<file path="src/rtl/wire_sequencer_pkg.sv">
// rtl/wire_sequencer_pkg.sv - shared FSM states, colour codes and LFSR constants for wire_sequencer
package wire_sequencer_pkg;

    typedef enum logic [1:0] {
        ST_IDLE  = 2'd0,
        ST_ARM   = 2'd1,
        ST_RUN   = 2'd2,
        ST_CHECK = 2'd3
    } state_t;

    typedef enum logic [2:0] {
        COL_RED    = 3'd0,
        COL_ORANGE = 3'd1,
        COL_YELLOW = 3'd2,
        COL_GREEN  = 3'd3,
        COL_BLUE   = 3'd4,
        COL_VIOLET = 3'd5
    } colour_t;

    localparam int         NUM_COLOURS = 6;
    localparam logic [7:0] LFSR_SEED   = 8'hA5;
    // Taps x^8 + x^6 + x^5 + x^4 map to bit indices 7, 5, 4, 3.
    localparam logic [7:0] LFSR_TAPS   = 8'b1011_1000;

    function automatic logic [2:0] next_colour(input logic [2:0] c);
        return (c == 3'(NUM_COLOURS - 1)) ? 3'd0 : c + 3'd1;
    endfunction

    function automatic logic [2:0] mod_colours(input logic [2:0] v);
        return (v >= 3'(NUM_COLOURS)) ? v - 3'(NUM_COLOURS) : v;
    endfunction

endpackage

</file>
<file path="src/rtl/wire_sequencer_if.sv">
// rtl/wire_sequencer_if.sv - player/display signal bundle for wire_sequencer
interface wire_sequencer_if;
    logic       start;
    logic       cut_valid;
    logic [2:0] cut_idx;
    logic       pause_in;
    logic [2:0] wire_to_cut;
    logic [2:0] curr_colour;
    logic [2:0] target_colour;
    logic       busy;
    logic       win;
    logic       lose;
    logic [7:0] score;

    modport master (
        output start, cut_valid, cut_idx, pause_in,
        input  wire_to_cut, curr_colour, target_colour, busy, win, lose, score
    );

    modport slave (
        input  start, cut_valid, cut_idx, pause_in,
        output wire_to_cut, curr_colour, target_colour, busy, win, lose, score
    );
endinterface

</file>
<file path="src/rtl/wire_sequencer_lfsr8.sv">
// rtl/wire_sequencer_lfsr8.sv - free-running 8-bit Fibonacci LFSR, never reaches all-zero
module lfsr8
    import wire_sequencer_pkg::*;
(
    input  logic       clk,
    input  logic       rst_n,
    output logic [7:0] value
);

    logic feedback;

    assign feedback = ^(value & LFSR_TAPS);

    always_ff @(posedge clk or negedge rst_n) begin
        if (!rst_n) begin
            value <= LFSR_SEED;
        end else begin
            value <= {value[6:0], feedback};
        end
    end

endmodule

</file>
<file path="src/rtl/wire_sequencer.sv">
// rtl/wire_sequencer.sv - cut-the-wire game round sequencer with colour stepping and score
// Optional round timeout enabled by defining WIRE_SEQUENCER_TIMEOUT_EN.
module wire_sequencer
    import wire_sequencer_pkg::*;
#(
    parameter int NUM_WIRES     = 6,
    parameter int COLOUR_TICKS  = 50_000_000,
    parameter int TIMEOUT_STEPS = 20
) (
    input  logic             clk,
    input  logic             rst_n,
    wire_sequencer_if.slave  bus
);

    localparam int                TICK_W    = (COLOUR_TICKS > 1) ? $clog2(COLOUR_TICKS) : 1;
    localparam logic [TICK_W-1:0] TICK_LAST = TICK_W'(COLOUR_TICKS - 1);

    state_t            state_q, state_d;
    logic [7:0]        lfsr;
    logic [2:0]        wire_q, wire_d;
    logic [2:0]        target_q, target_d;
    logic [2:0]        colour_q, colour_d;
    logic [2:0]        cut_idx_q, cut_idx_d;
    logic [2:0]        cut_col_q, cut_col_d;
    logic [TICK_W-1:0] tick_q, tick_d;
    logic [7:0]        score_q, score_d;
    logic              colour_step;
    logic              hit;
    logic              win;
    logic              lose;
    logic              unused_lfsr;

`ifdef WIRE_SEQUENCER_TIMEOUT_EN
    localparam int                STEP_W    = $clog2(TIMEOUT_STEPS + 1);
    localparam logic [STEP_W-1:0] STEP_LAST = STEP_W'(TIMEOUT_STEPS - 1);

    logic [STEP_W-1:0] step_q, step_d;
    logic              timed_out_q, timed_out_d;

    always_ff @(posedge clk or negedge rst_n) begin
        if (!rst_n) begin
            step_q      <= '0;
            timed_out_q <= 1'b0;
        end else begin
            step_q      <= step_d;
            timed_out_q <= timed_out_d;
        end
    end
`else
    logic timed_out_q;
    logic unused_timeout;

    assign timed_out_q    = 1'b0;
    assign unused_timeout = (TIMEOUT_STEPS > 0);
`endif

    lfsr8 u_lfsr (
        .clk   (clk),
        .rst_n (rst_n),
        .value (lfsr)
    );

    assign unused_lfsr = ^lfsr[7:6];
    assign colour_step = !bus.pause_in && (tick_q == TICK_LAST);
    assign hit         = (cut_idx_q == wire_q) && (cut_col_q == target_q);
    assign win         = (state_q == ST_CHECK) && !timed_out_q && hit;
    assign lose        = (state_q == ST_CHECK) && !win;

    always_ff @(posedge clk or negedge rst_n) begin
        if (!rst_n) begin
            state_q   <= ST_IDLE;
            wire_q    <= '0;
            target_q  <= '0;
            colour_q  <= '0;
            cut_idx_q <= '0;
            cut_col_q <= '0;
            tick_q    <= '0;
            score_q   <= '0;
        end else begin
            state_q   <= state_d;
            wire_q    <= wire_d;
            target_q  <= target_d;
            colour_q  <= colour_d;
            cut_idx_q <= cut_idx_d;
            cut_col_q <= cut_col_d;
            tick_q    <= tick_d;
            score_q   <= score_d;
        end
    end

    always_comb begin
        state_d   = state_q;
        wire_d    = wire_q;
        target_d  = target_q;
        colour_d  = colour_q;
        cut_idx_d = cut_idx_q;
        cut_col_d = cut_col_q;
        tick_d    = tick_q;
        score_d   = score_q;
`ifdef WIRE_SEQUENCER_TIMEOUT_EN
        step_d      = step_q;
        timed_out_d = timed_out_q;
`endif

        // Colour keeps cycling in every state except ARM, including attract mode in IDLE.
        if (!bus.pause_in) begin
            if (colour_step) begin
                tick_d   = '0;
                colour_d = next_colour(colour_q);
            end else begin
                tick_d = tick_q + 1'b1;
            end
        end

        case (state_q)
            ST_IDLE: begin
                if (bus.start) begin
                    state_d = ST_ARM;
                end
            end
            ST_ARM: begin
                tick_d   = '0;
                colour_d = colour_q;
`ifdef WIRE_SEQUENCER_TIMEOUT_EN
                step_d      = '0;
                timed_out_d = 1'b0;
`endif
                if ({1'b0, lfsr[2:0]} < 4'(NUM_WIRES)) begin
                    wire_d   = lfsr[2:0];
                    target_d = mod_colours(lfsr[5:3]);
                    state_d  = ST_RUN;
                end
            end
            ST_RUN: begin
                // The cut is judged against the colour shown before any step on this edge.
                if (bus.cut_valid) begin
                    cut_idx_d = bus.cut_idx;
                    cut_col_d = colour_q;
                    state_d   = ST_CHECK;
                end
`ifdef WIRE_SEQUENCER_TIMEOUT_EN
                else if (colour_step) begin
                    if (step_q == STEP_LAST) begin
                        timed_out_d = 1'b1;
                        state_d     = ST_CHECK;
                    end else begin
                        step_d = step_q + 1'b1;
                    end
                end
`endif
            end
            ST_CHECK: begin
                state_d = ST_IDLE;
                if (win && (score_q != 8'hFF)) begin
                    score_d = score_q + 8'd1;
                end
            end
            default: state_d = ST_IDLE;
        endcase
    end

    assign bus.wire_to_cut   = wire_q;
    assign bus.curr_colour   = colour_q;
    assign bus.target_colour = target_q;
    assign bus.busy          = (state_q == ST_ARM) || (state_q == ST_RUN);
    assign bus.win           = win;
    assign bus.lose          = lose;
    assign bus.score         = score_q;

endmodule
</file>
<file path="src/flat_wrapper.sv">
// flat-port wrapper written by rule: the top's interface ports become plain ports
module wire_sequencer_flat import wire_sequencer_pkg::*;
#(
    parameter int NUM_WIRES     = 6,
    parameter int COLOUR_TICKS  = 50_000_000,
    parameter int TIMEOUT_STEPS = 20
)
  (clk, rst_n, bus_start, bus_cut_valid, bus_cut_idx, bus_pause_in, bus_wire_to_cut, bus_curr_colour, bus_target_colour, bus_busy, bus_win, bus_lose, bus_score);
  wire_sequencer_if bus_i ();
  input  logic clk;
  input  logic rst_n;
  input wire logic [$bits(bus_i.start)-1:0] bus_start;
  input wire logic [$bits(bus_i.cut_valid)-1:0] bus_cut_valid;
  input wire logic [$bits(bus_i.cut_idx)-1:0] bus_cut_idx;
  input wire logic [$bits(bus_i.pause_in)-1:0] bus_pause_in;
  output wire logic [$bits(bus_i.wire_to_cut)-1:0] bus_wire_to_cut;
  output wire logic [$bits(bus_i.curr_colour)-1:0] bus_curr_colour;
  output wire logic [$bits(bus_i.target_colour)-1:0] bus_target_colour;
  output wire logic [$bits(bus_i.busy)-1:0] bus_busy;
  output wire logic [$bits(bus_i.win)-1:0] bus_win;
  output wire logic [$bits(bus_i.lose)-1:0] bus_lose;
  output wire logic [$bits(bus_i.score)-1:0] bus_score;
  assign bus_i.start = bus_start;
  assign bus_i.cut_valid = bus_cut_valid;
  assign bus_i.cut_idx = bus_cut_idx;
  assign bus_i.pause_in = bus_pause_in;
  assign bus_wire_to_cut = bus_i.wire_to_cut;
  assign bus_curr_colour = bus_i.curr_colour;
  assign bus_target_colour = bus_i.target_colour;
  assign bus_busy = bus_i.busy;
  assign bus_win = bus_i.win;
  assign bus_lose = bus_i.lose;
  assign bus_score = bus_i.score;
  wire_sequencer #(.NUM_WIRES(NUM_WIRES), .COLOUR_TICKS(COLOUR_TICKS), .TIMEOUT_STEPS(TIMEOUT_STEPS)) u_core (.clk(clk), .rst_n(rst_n), .bus(bus_i));
endmodule
</file>
<file path="config.mk">
export PLATFORM = ihp-sg13g2
export DESIGN_NAME = wire_sequencer_flat
export DESIGN_NICKNAME = d
export VERILOG_FILES = /design/src/rtl/wire_sequencer_pkg.sv /design/src/rtl/wire_sequencer_if.sv /design/src/rtl/wire_sequencer_lfsr8.sv /design/src/rtl/wire_sequencer.sv /design/src/flat_wrapper.sv
export SDC_FILE = /design/constraint.sdc
export NUM_CORES = 1
export LEC_CHECK = 0
export BUFFER_PORTS_ARGS = -buffer_cell sg13g2_buf_2
export CAP_MARGIN = 5
export CORE_UTILIZATION = 51
export DETAILED_ROUTE_END_ITERATION = 6
export PLACE_DENSITY = 0.81
export SYNTH_ARGS = -nofsm -noshare
export SYNTH_HDL_FRONTEND = slang
export SYNTH_SLANG_ARGS = --single-unit
</file>
<file path="constraint.sdc">
create_clock -name clk -period 1.75 [get_ports clk]
set_input_delay 0.525 -clock clk [delete_from_list [all_inputs] [get_ports clk]]
set_output_delay 0.525 -clock clk [all_outputs]
set_load 0.005 [all_outputs]
</file>
==> results of run 1 <==
worst max-delay path by stage:
stage	startpoint	end	slack [ps]	cells past startpoint
after CTS	u_core.state_q[0]$_DFFE_PN0P_	bus_lose	50	5
after global routing	u_core.state_q[0]$_DFFE_PN0P_	bus_lose	5	5
final	u_core.state_q[0]$_DFFE_PN0P_	bus_lose	110	5
after detailed placement	u_core.tick_q[12]$_DFFE_PN0P_	u_core.tick_q[25]$_DFFE_PN0P_	290	6
after floorplan	u_core.tick_q[3]$_DFFE_PN0P_	u_core.bus.curr_colour[2]$_DFFE_PN0P_	500	6
after global placement	bus_pause_in	u_core.tick_q[16]$_DFFE_PN0P_	360	6
state kept, by name, summed over array words and instances (netlist names):
| register | count |
|---|---|
| u_core.bus.curr_colour | 3 |
| u_core.tick_q | 26 |
| u_core.u_lfsr.value | 8 |
| u_core.bus.target_colour | 3 |
| u_core.bus.wire_to_cut | 3 |
| u_core.cut_col_q | 3 |
| u_core.cut_idx_q | 3 |
| u_core.bus.score | 8 |
| u_core.state_q | 2 |
per-layer routing:
layer	GRT usage	vias to the layer above	wire length, um
Metal4	0	0	153
Metal2	0.173	937	4410
Metal3	0.0908	33	3140
Metal5	0	-	0
Metal1	-	1082	-
power by group through the flow:
stage	clock network [mW]	registers (mW)	logic, mW
after detailed placement	0	2.22	0.495
final	1.07	2.21	0.490
after floorplan	0	2.19	0.316
after global placement	0	2.21	0.485
after CTS	1.09	2.21	0.496
after global routing	1.16	2.23	0.550
Yosys cell counts (3+ instances only):
| cell type | count |
|---|---|
| nand2b_1 | 7 |
| mux2_1 | 10 |
| nor3_2 | 3 |
| a21oi_1 | 7 |
| nand2_1 | 14 |
| and2_1 | 6 |
| inv_1 | 11 |
| nor2b_1 | 11 |
| and3_1 | 4 |
| nand3_1 | 18 |
| nor2_1 | 34 |
| nor3_1 | 7 |
| dfrbpq_1 | 59 |
| nor4_1 | 4 |
| o21ai_1 | 4 |
| nand4_1 | 19 |
| buf_1 | 5 |
| xnor2_1 | 19 |
| xor2_1 | 18 |
repair_timing:
action,CTS,global route
resized for setup,0,0
setup buffers,0,1
setup endpoints to repair,0,2
cell families after synthesis:
logic type / share of synthesized area
buffers and inverters: 0.0209
xor gates and xnor gates: 0.107
muxes: 0.0361
and+or+nand+nor: 0.239
DFF: 0.575
AOI/OAI and AO/OA: 0.0224
final cells by class:
class / count / area, um2
Clock buffer: 17 / 392
Clock inverter: 5 / 27.2
Fill cell: 467 / 3540
Inverter: 11 / 59.9
Multi-Input combinational cell: 190 / 2030
Sequential cell: 59 / 2890
Timing Repair Buffer: 47 / 399
worst max-delay path: stages, from the launching register on:
cell and delay (ps):
dfrbpq_1 230, and2_1 140, nand4_1 110, or2_1 150
and2_1 80, buf_2 70
metrics by stage:
| stage | hold slack, ps | instance area, um2 | util | cells |
|---|---|---|---|---|
| after CTS | 228 | 5790 | 0.620 | 328 |
| final | 225 | 5800 | 0.621 | 329 |
| after global placement | 217 | 5370 | 0.575 | 306 |
| after global routing | 237 | 5800 | 0.621 | 329 |
| after detailed placement | 220 | 5370 | 0.575 | 306 |
| after floorplan | 210 | 5030 | - | 266 |
==> impl_metrics.json, run 1 <==
{
  "startpoint_class_of_the_critical_path": "flop",
  "max_freq_mhz": 608,
  "clk_latency_ps": 330,
  "detail_route.wl_per_cell_um": 23.4,
  "worst-endpoint-arrival_ps": 1120,
  "timing.final.hold_violations": 0,
  "row_count": 25,
  "worst-r2r-setup-slack_ps": 250,
  "leakage_nw": 255,
  "routability_congestion_estimate_from_global_placement": 0.455,
  "p_int_mw": 3.02,
  "clock_sinks": 59,
  "summed_instance_area_of_the_synthesized_netlist_um2": 5030,
  "synthFlopType": "dfrbpq_1",
  "yosysWarnings": 1,
  "worst_setup_hold_path_clk_slew_ps": 30,
  "cts.hold.buffers_added": 0,
  "port_buffers": 27,
  "synth_cell_types": 25,
  "maxSlewViolCount": 0,
  "num_tap_cells": 0,
  "period_share": 0.940,
  "syn_to_final_growth_pct": 15.4,
  "violations": "max-fanout violations",
  "finalNetCount": 334,
  "cap_violations": 0,
  "path_max_fanout": 7,
  "via_count_of_the_first_global_routing_pass": 2125,
  "final_cell_mix": "dfrbpq_1, nor2_1, buf_2, xnor2_1, nand4_1",
  "via_count": 2052,
  "p_sw_frac": 0.197,
  "power.sequential.fraction": 0.586,
  "setup_repair_after_global_routing_missed_its_margin": "no",
  "layout_commonest_cell": "dfrbpq_1",
  "detail_route.first_pass.iterations": 4,
  "period_minus_slack_ps": 1640,
  "run_status": "complete, but fails checks",
  "detailedPlace.worstSlack_ps": 293,
  "syn_area_per_cell_um2": 18.9,
  "reg2regPathDepth": 6,
  "diodes": 0,
  "synth_top_area_cell": "dfrbpq_1",
  "hold_start": "u_core.u_lfsr.value[6]$_DFF_PN0_",
  "drv_fanout": 1,
  "report.power.total_mw": 3.77,
  "die_x_um": 134,
  "clockPowerShare": 0.284,
  "synth_sequential_area_ratio": 0.575,
  "cts-root-buf": "buf_4",
  "drc": 0,
  "finClkSkew_ps": 3.01,
  "cts-buffers-inserted": 17,
  "timing.setup.critical_path_class": "reg2out",
  "setup_viol_count_final": 0,
  "grt_max_degree": 17,
  "globalRouteTotalUtil": 0.0636,
  "slew-limit-headroom": 0.842,
  "holdPathStages": 1,
  "tritoncts_clock_tree": "done",
  "die_h_um": 134,
  "worstHoldPathType": "reg2reg",
  "worst-slew-pin-transition_ps": 396,
  "initial_core_util": 0.538,
  "io-pin-count": 28,
  "grt_pass1_wl_um": 12600,
  "biggest_area_contributors_in_the_synthesized_netlist": "dfrbpq_1, xnor2_1, xor2_1, nor2_1, nand4_1",
  "post_route_cells_drive_above_1_share": 0.161,
  "first_iter_violations": 130,
  "cts.htree.levels": 4,
  "pwr_density_cell_nw_per_um2": 649,
  "ant_nets": 0,
  "power_frac_comb": 0.130,
  "synth.ff_latch_count": 59,
  "die_area_um2": 18000,
  "p_switching_mw": 0.743,
  "ir_drop_mv": 4.43,
  "cts_max_path_buffers": 2,
  "vias_per_cell": 6.24,
  "wl_um": 7700,
  "layout_setup_ws_ps": 105,
  "synth_top_area_frac": 0.575,
  "cp_data_required_time_ps": 1220,
  "min_to": "u_core.u_lfsr.value[7]$_DFF_PN1_",
  "synthesis.instances": 266,
  "tns_ps": 0,
  "gr-total-overflow": 0,
  "rr_startpoint": "u_core.tick_q[12]$_DFFE_PN0P_",
  "synth_fp_nets": 274,
  "setup.worst_path.end_class": "output port",
  "core_area_um2": 9340,
  "reg2reg_to": "u_core.tick_q[25]$_DFFE_PN0P_",
  "hpwl_um": 5910,
  "initial_antenna_violation_count": 0
}
No activity file was read; power rests on OpenSTA's default activity.
==> inputs of run 2 (changes only) <==
--- a/config.mk
+++ b/config.mk
@@ -8,6 +8,7 @@
 export BUFFER_PORTS_ARGS = -buffer_cell sg13g2_buf_2
 export CAP_MARGIN = 5
 export CORE_UTILIZATION = 51
+export CTS_BUF_LIST = sg13g2_buf_2
 export DETAILED_ROUTE_END_ITERATION = 6
 export PLACE_DENSITY = 0.81
 export SYNTH_ARGS = -nofsm -noshare
==> impl_metrics.json, run 2 (synthesized netlist as in run 1, its figures left out) <==
{
  "globalRouteTotalUtil": 0.0632,
  "gr-total-overflow": 0,
  "detail_route.first_pass.iterations": 4,
  "finClkSkew_ps": 7.47,
  "startpoint_class_of_the_critical_path": "flop",
  "maxSlewViolCount": 0,
  "via_count": 2014,
  "slowest_stage_cell_cp": "dfrbpq_1",
  "worst_setup_hold_path_clk_slew_ps": 50,
  "syn_to_final_growth_pct": 10.9,
  "path_max_fanout": 3,
  "setup.worst_path.end_class": "output port",
  "row_count": 25,
  "die_h_um": 134,
  "period_minus_slack_ps": 1630,
  "leakage_nw": 260,
  "crit_path_cell_trace": "xnor2_1 -> nand4_1 -> or2_1 -> and2_1 -> buf_2",
  "slew-limit-headroom": 0.840,
  "diodes": 0,
  "grt_pass1_wl_um": 12600,
  "worst-endpoint-arrival_ps": 1110,
  "tns_ps": 0,
  "clock_sinks": 59,
  "timing.final.hold_violations": 0,
  "cap_violations": 0,
  "die_x_um": 134,
  "run_status": "complete, but fails checks",
  "final_cell_mix": "dfrbpq_1, buf_2, nor2_1, xnor2_1, nand4_1",
  "cts-root-buf": "buf_2",
  "via_count_of_the_first_global_routing_pass": 2107,
  "detailed_place.area_um2": 5370,
  "first_iter_violations": 136,
  "stdcell_area_um2": 5580,
  "cts_max_path_buffers": 2,
  "port_buffers": 27,
  "clk_latency_ps": 300,
  "drv_fanout": 1,
  "wl_um": 7720,
  "die_area_um2": 18000,
  "routability_congestion_estimate_from_global_placement": 0.455,
  "drc": 0,
  "finalNetCount": 335,
  "cp_data_required_time_ps": 1220,
  "hpwl_um": 5910,
  "timing.setup.critical_path_class": "reg2out",
  "core_area_um2": 9340,
  "num_tap_cells": 0,
  "cts-buffers-inserted": 17,
  "violations": "max-fanout violations",
  "register_bank_with_the_most_flops": "u_core.tick_q",
  "worst-r2r-setup-slack_ps": 250,
  "initial_core_util": 0.538,
  "max_freq_mhz": 612,
  "worst_path_largest_cell_delay_ps": 220,
  "ir_drop_mv": 2.91,
  "initial_antenna_violation_count": 0,
  "layout_commonest_cell": "dfrbpq_1",
  "io-pin-count": 28,
  "vias_per_cell": 6.10,
  "worst-slew-pin-transition_ps": 402,
  "cts.htree.levels": 4,
  "ant_nets": 0,
  "largest_register_ffs": 26,
  "detail_route.wl_per_cell_um": 23.4,
  "period_share": 0.934,
  "tritoncts_clock_tree": "done",
  "grt_max_degree": 17,
  "setup_viol_count_final": 0,
  "worstHoldPathType": "reg2reg",
  "pwr_density_cell_nw_per_um2": 573,
  "post_route_cells_drive_above_1_share": 0.170
}
run 2: metrics by stage:
step	hold WS [ps]	total power [mW]	util	cells	worst slack [ps]
3_3_place_gp	217	2.70	0.575	306	365
4_1_cts	235	3.20	0.595	328	34.0
5_1_grt	247	3.35	0.597	330	-7.24
6_report	229	3.19	0.597	330	116
3_5_place_dp	220	2.72	0.575	306	293
2_1_floorplan	210	2.51	-	266	497
run 2: path summary, 6_finish.rpt:
kind	depth (start not counted)	startpoint	to
worst max-delay path	5	u_core.bus.target_colour[1]$_DFFE_PN0P_	bus_lose
worst min-delay path	1	u_core.u_lfsr.value[6]$_DFF_PN0_	u_core.u_lfsr.value[7]$_DFF_PN1_
worst max register to register	6	u_core.tick_q[12]$_DFFE_PN0P_	u_core.tick_q[25]$_DFFE_PN0P_
worst min register to register	1	u_core.u_lfsr.value[6]$_DFF_PN0_	u_core.u_lfsr.value[7]$_DFF_PN1_
max in group asynchronous	3	rst_n	u_core.tick_q[10]$_DFFE_PN0P_
min in group asynchronous	1	rst_n	u_core.tick_q[6]$_DFFE_PN0P_
run 2: worst max-delay path: cells and delay by family, from the launching register on:
family	cells	cell delay, ps
AND/OR/NAND/NOR	3	400
flip-flops	1	220
XOR/XNOR	1	110
buffers and inverters	1	70
run 2: power breakdown:
part | switching (mW) | total, mW | internal [mW]
clock network | 0.290 | 0.486 | 0.196
registers | 0.126 | 2.21 | 2.08
logic | 0.250 | 0.500 | 0.251
run 2: final cells by class:
cell class              count  area [um2]
fillers                   493        3770
flip-flops and latches     59        2900
multi-input cells         190        2030
repair buffers             48         406
clock buffers              17         154
inverters                  11        59.9
clock inverters             5        27.2
run 2: repair_timing:
action | 4_1_cts | 5_1_grt
hold buffers | 0 | 0
endpoints found under the setup margin | 0 | 2
setup buffers | 0 | 2
hold endpoints to repair | 0 | 0
resized for setup | 0 | 3
run 2: per-layer routing:
metal	track usage	routed length, um
Metal2	0.166	4420
Metal3	0.0948	3170
Metal4	0	116
Metal5	0	18
==> inputs of run 3 (changes only) <==
--- a/config.mk
+++ b/config.mk
@@ -10,7 +10,8 @@
 export CORE_UTILIZATION = 51
 export CTS_BUF_LIST = sg13g2_buf_2
 export DETAILED_ROUTE_END_ITERATION = 6
-export PLACE_DENSITY = 0.81
+export PLACE_DENSITY = 0.78
+export REMOVE_ABC_BUFFERS = 1
 export SYNTH_ARGS = -nofsm -noshare
 export SYNTH_HDL_FRONTEND = slang
 export SYNTH_SLANG_ARGS = --single-unit
==> impl_metrics.json, run 3 (synthesized netlist as in run 1, its figures left out) <==
{
  "row_count": 25,
  "path_max_fanout": 7,
  "globalRouteTotalUtil": 0.0652,
  "reg2regPathDepth": 6,
  "tritoncts_clock_tree": "done",
  "worst-slew-pin-transition_ps": 444,
  "die_area_um2": 18000,
  "timing.setup.critical_path_class": "reg2out",
  "period_share": 0.929,
  "timing.final.hold_violations": 0,
  "io-pin-count": 28,
  "maxSlewViolCount": 0,
  "die_x_um": 134,
  "grt_pass1_wl_um": 12900,
  "cts.htree.levels": 4,
  "min_to": "u_core.u_lfsr.value[7]$_DFF_PN1_",
  "worst_setup_hold_path_clk_slew_ps": 50,
  "finalNetCount": 334,
  "initial_core_util": 0.538,
  "finClkSkew_ps": 8.06,
  "max_freq_mhz": 615,
  "cp_data_required_time_ps": 1220,
  "via_count_of_the_first_global_routing_pass": 2075,
  "ir_drop_mv": 4.75,
  "startpoint_class_of_the_critical_path": "flop",
  "drv_fanout": 1,
  "ant_nets": 0,
  "period_minus_slack_ps": 1630,
  "holdPathStages": 1,
  "detail_route.wl_per_cell_um": 23.8,
  "clk_latency_ps": 320,
  "detail_route.first_pass.iterations": 4,
  "die_h_um": 134,
  "reg2reg_to": "u_core.tick_q[14]$_DFFE_PN0P_",
  "worstHoldPathType": "reg2reg",
  "cts_max_path_buffers": 2,
  "layout_commonest_cell": "dfrbpq_1",
  "post_route_cells_drive_above_1_share": 0.158,
  "syn_to_final_growth_pct": 10.6,
  "num_tap_cells": 0,
  "final_cell_mix": "dfrbpq_1, buf_2, nor2_1, xnor2_1, nand4_1",
  "rr_startpoint": "u_core.tick_q[3]$_DFFE_PN0P_",
  "vias_per_cell": 6.03,
  "core_area_um2": 9340,
  "routability_congestion_estimate_from_global_placement": 0.451,
  "cts-buffers-inserted": 17,
  "worst-endpoint-arrival_ps": 1100,
  "placed_instances": 306,
  "largest_register_ffs": 26,
  "hold_start": "u_core.u_lfsr.value[6]$_DFF_PN0_",
  "worst-r2r-setup-slack_ps": 280,
  "wl_um": 7820,
  "initial_antenna_violation_count": 0,
  "tns_ps": 0,
  "setup_viol_count_final": 0,
  "hpwl_um": 5860,
  "violations": "max-fanout violations",
  "leakage_nw": 260,
  "diodes": 0,
  "register_bank_with_the_most_flops": "u_core.tick_q",
  "first_iter_violations": 128,
  "gr-total-overflow": 0,
  "clock_sinks": 59,
  "pwr_density_cell_nw_per_um2": 574,
  "run_status": "complete, but fails checks",
  "via_count": 1985,
  "setup.worst_path.end_class": "output port",
  "grt_max_degree": 17,
  "cap_violations": 0,
  "drc": 0,
  "slew-limit-headroom": 0.823,
  "cts-root-buf": "buf_2",
  "port_buffers": 27,
  "layoutNonFillerInstCount": 329
}
-- run 3: worst max-delay path by stage --
stage	cells after the start	endpoint	startpoint
floorplan	5	u_core.bus.curr_colour[2]$_DFFE_PN0P_	u_core.tick_q[3]$_DFFE_PN0P_
global placement	5	u_core.bus.curr_colour[2]$_DFFE_PN0P_	bus_pause_in
detailed placement	5	u_core.bus.curr_colour[1]$_DFFE_PN0P_	bus_pause_in
CTS	5	bus_lose	u_core.state_q[0]$_DFFE_PN0P_
global route	5	bus_lose	u_core.state_q[0]$_DFFE_PN0P_
finish	5	bus_lose	u_core.state_q[0]$_DFFE_PN0P_
-- run 3: through the flow --
step                      setup slack [ps]  total power, mW  utilization  hold WS, ps  instance area [um2]
after floorplan                        382             2.50            -          210                 4980
after global placement                 311             2.70        0.575          221                 5370
after detailed placement               258             2.72        0.575          215                 5370
after CTS                             8.94             3.21        0.594          235                 5550
after global routing                -0.162             3.35        0.595          253                 5560
final                                  124             3.19        0.595          232                 5560
-- run 3: final cells by class --
cell class,count,area (um2)
inverters,11,59.9
multi-input cells,190,2030
clock inverters,5,27.2
flip-flops and latches,59,2890
repair buffers,47,394
clock buffers,17,154
fillers,493,3780
-- run 3: power by group --
part	switching [mW]	internal, mW
registers	0.128	2.08
clock network	0.302	0.196
logic	0.243	0.245
-- run 3: what timing repair did --
item | CTS | global route
hold endpoints to repair | 0 | 0
setup buffers | 0 | 1
hold buffers | 0 | 0
setup endpoints to repair | 0 | 2
resized for setup | 0 | 2
-- run 3: layer usage --
metal	global-route usage	vias to the layer above	wire length, um
Metal1	-	1072	-
Metal4	0	3	169
Metal5	0	-	35
Metal3	0.0948	32	3160
Metal2	0.175	878	4450
-- run 3: worst max-delay path, cell delays in order (launching register included) --
cell	delay, ps
dfrbpq_2	220
and2_1	130
nand4_1	110
or2_1	150
and2_1	80
buf_2	70
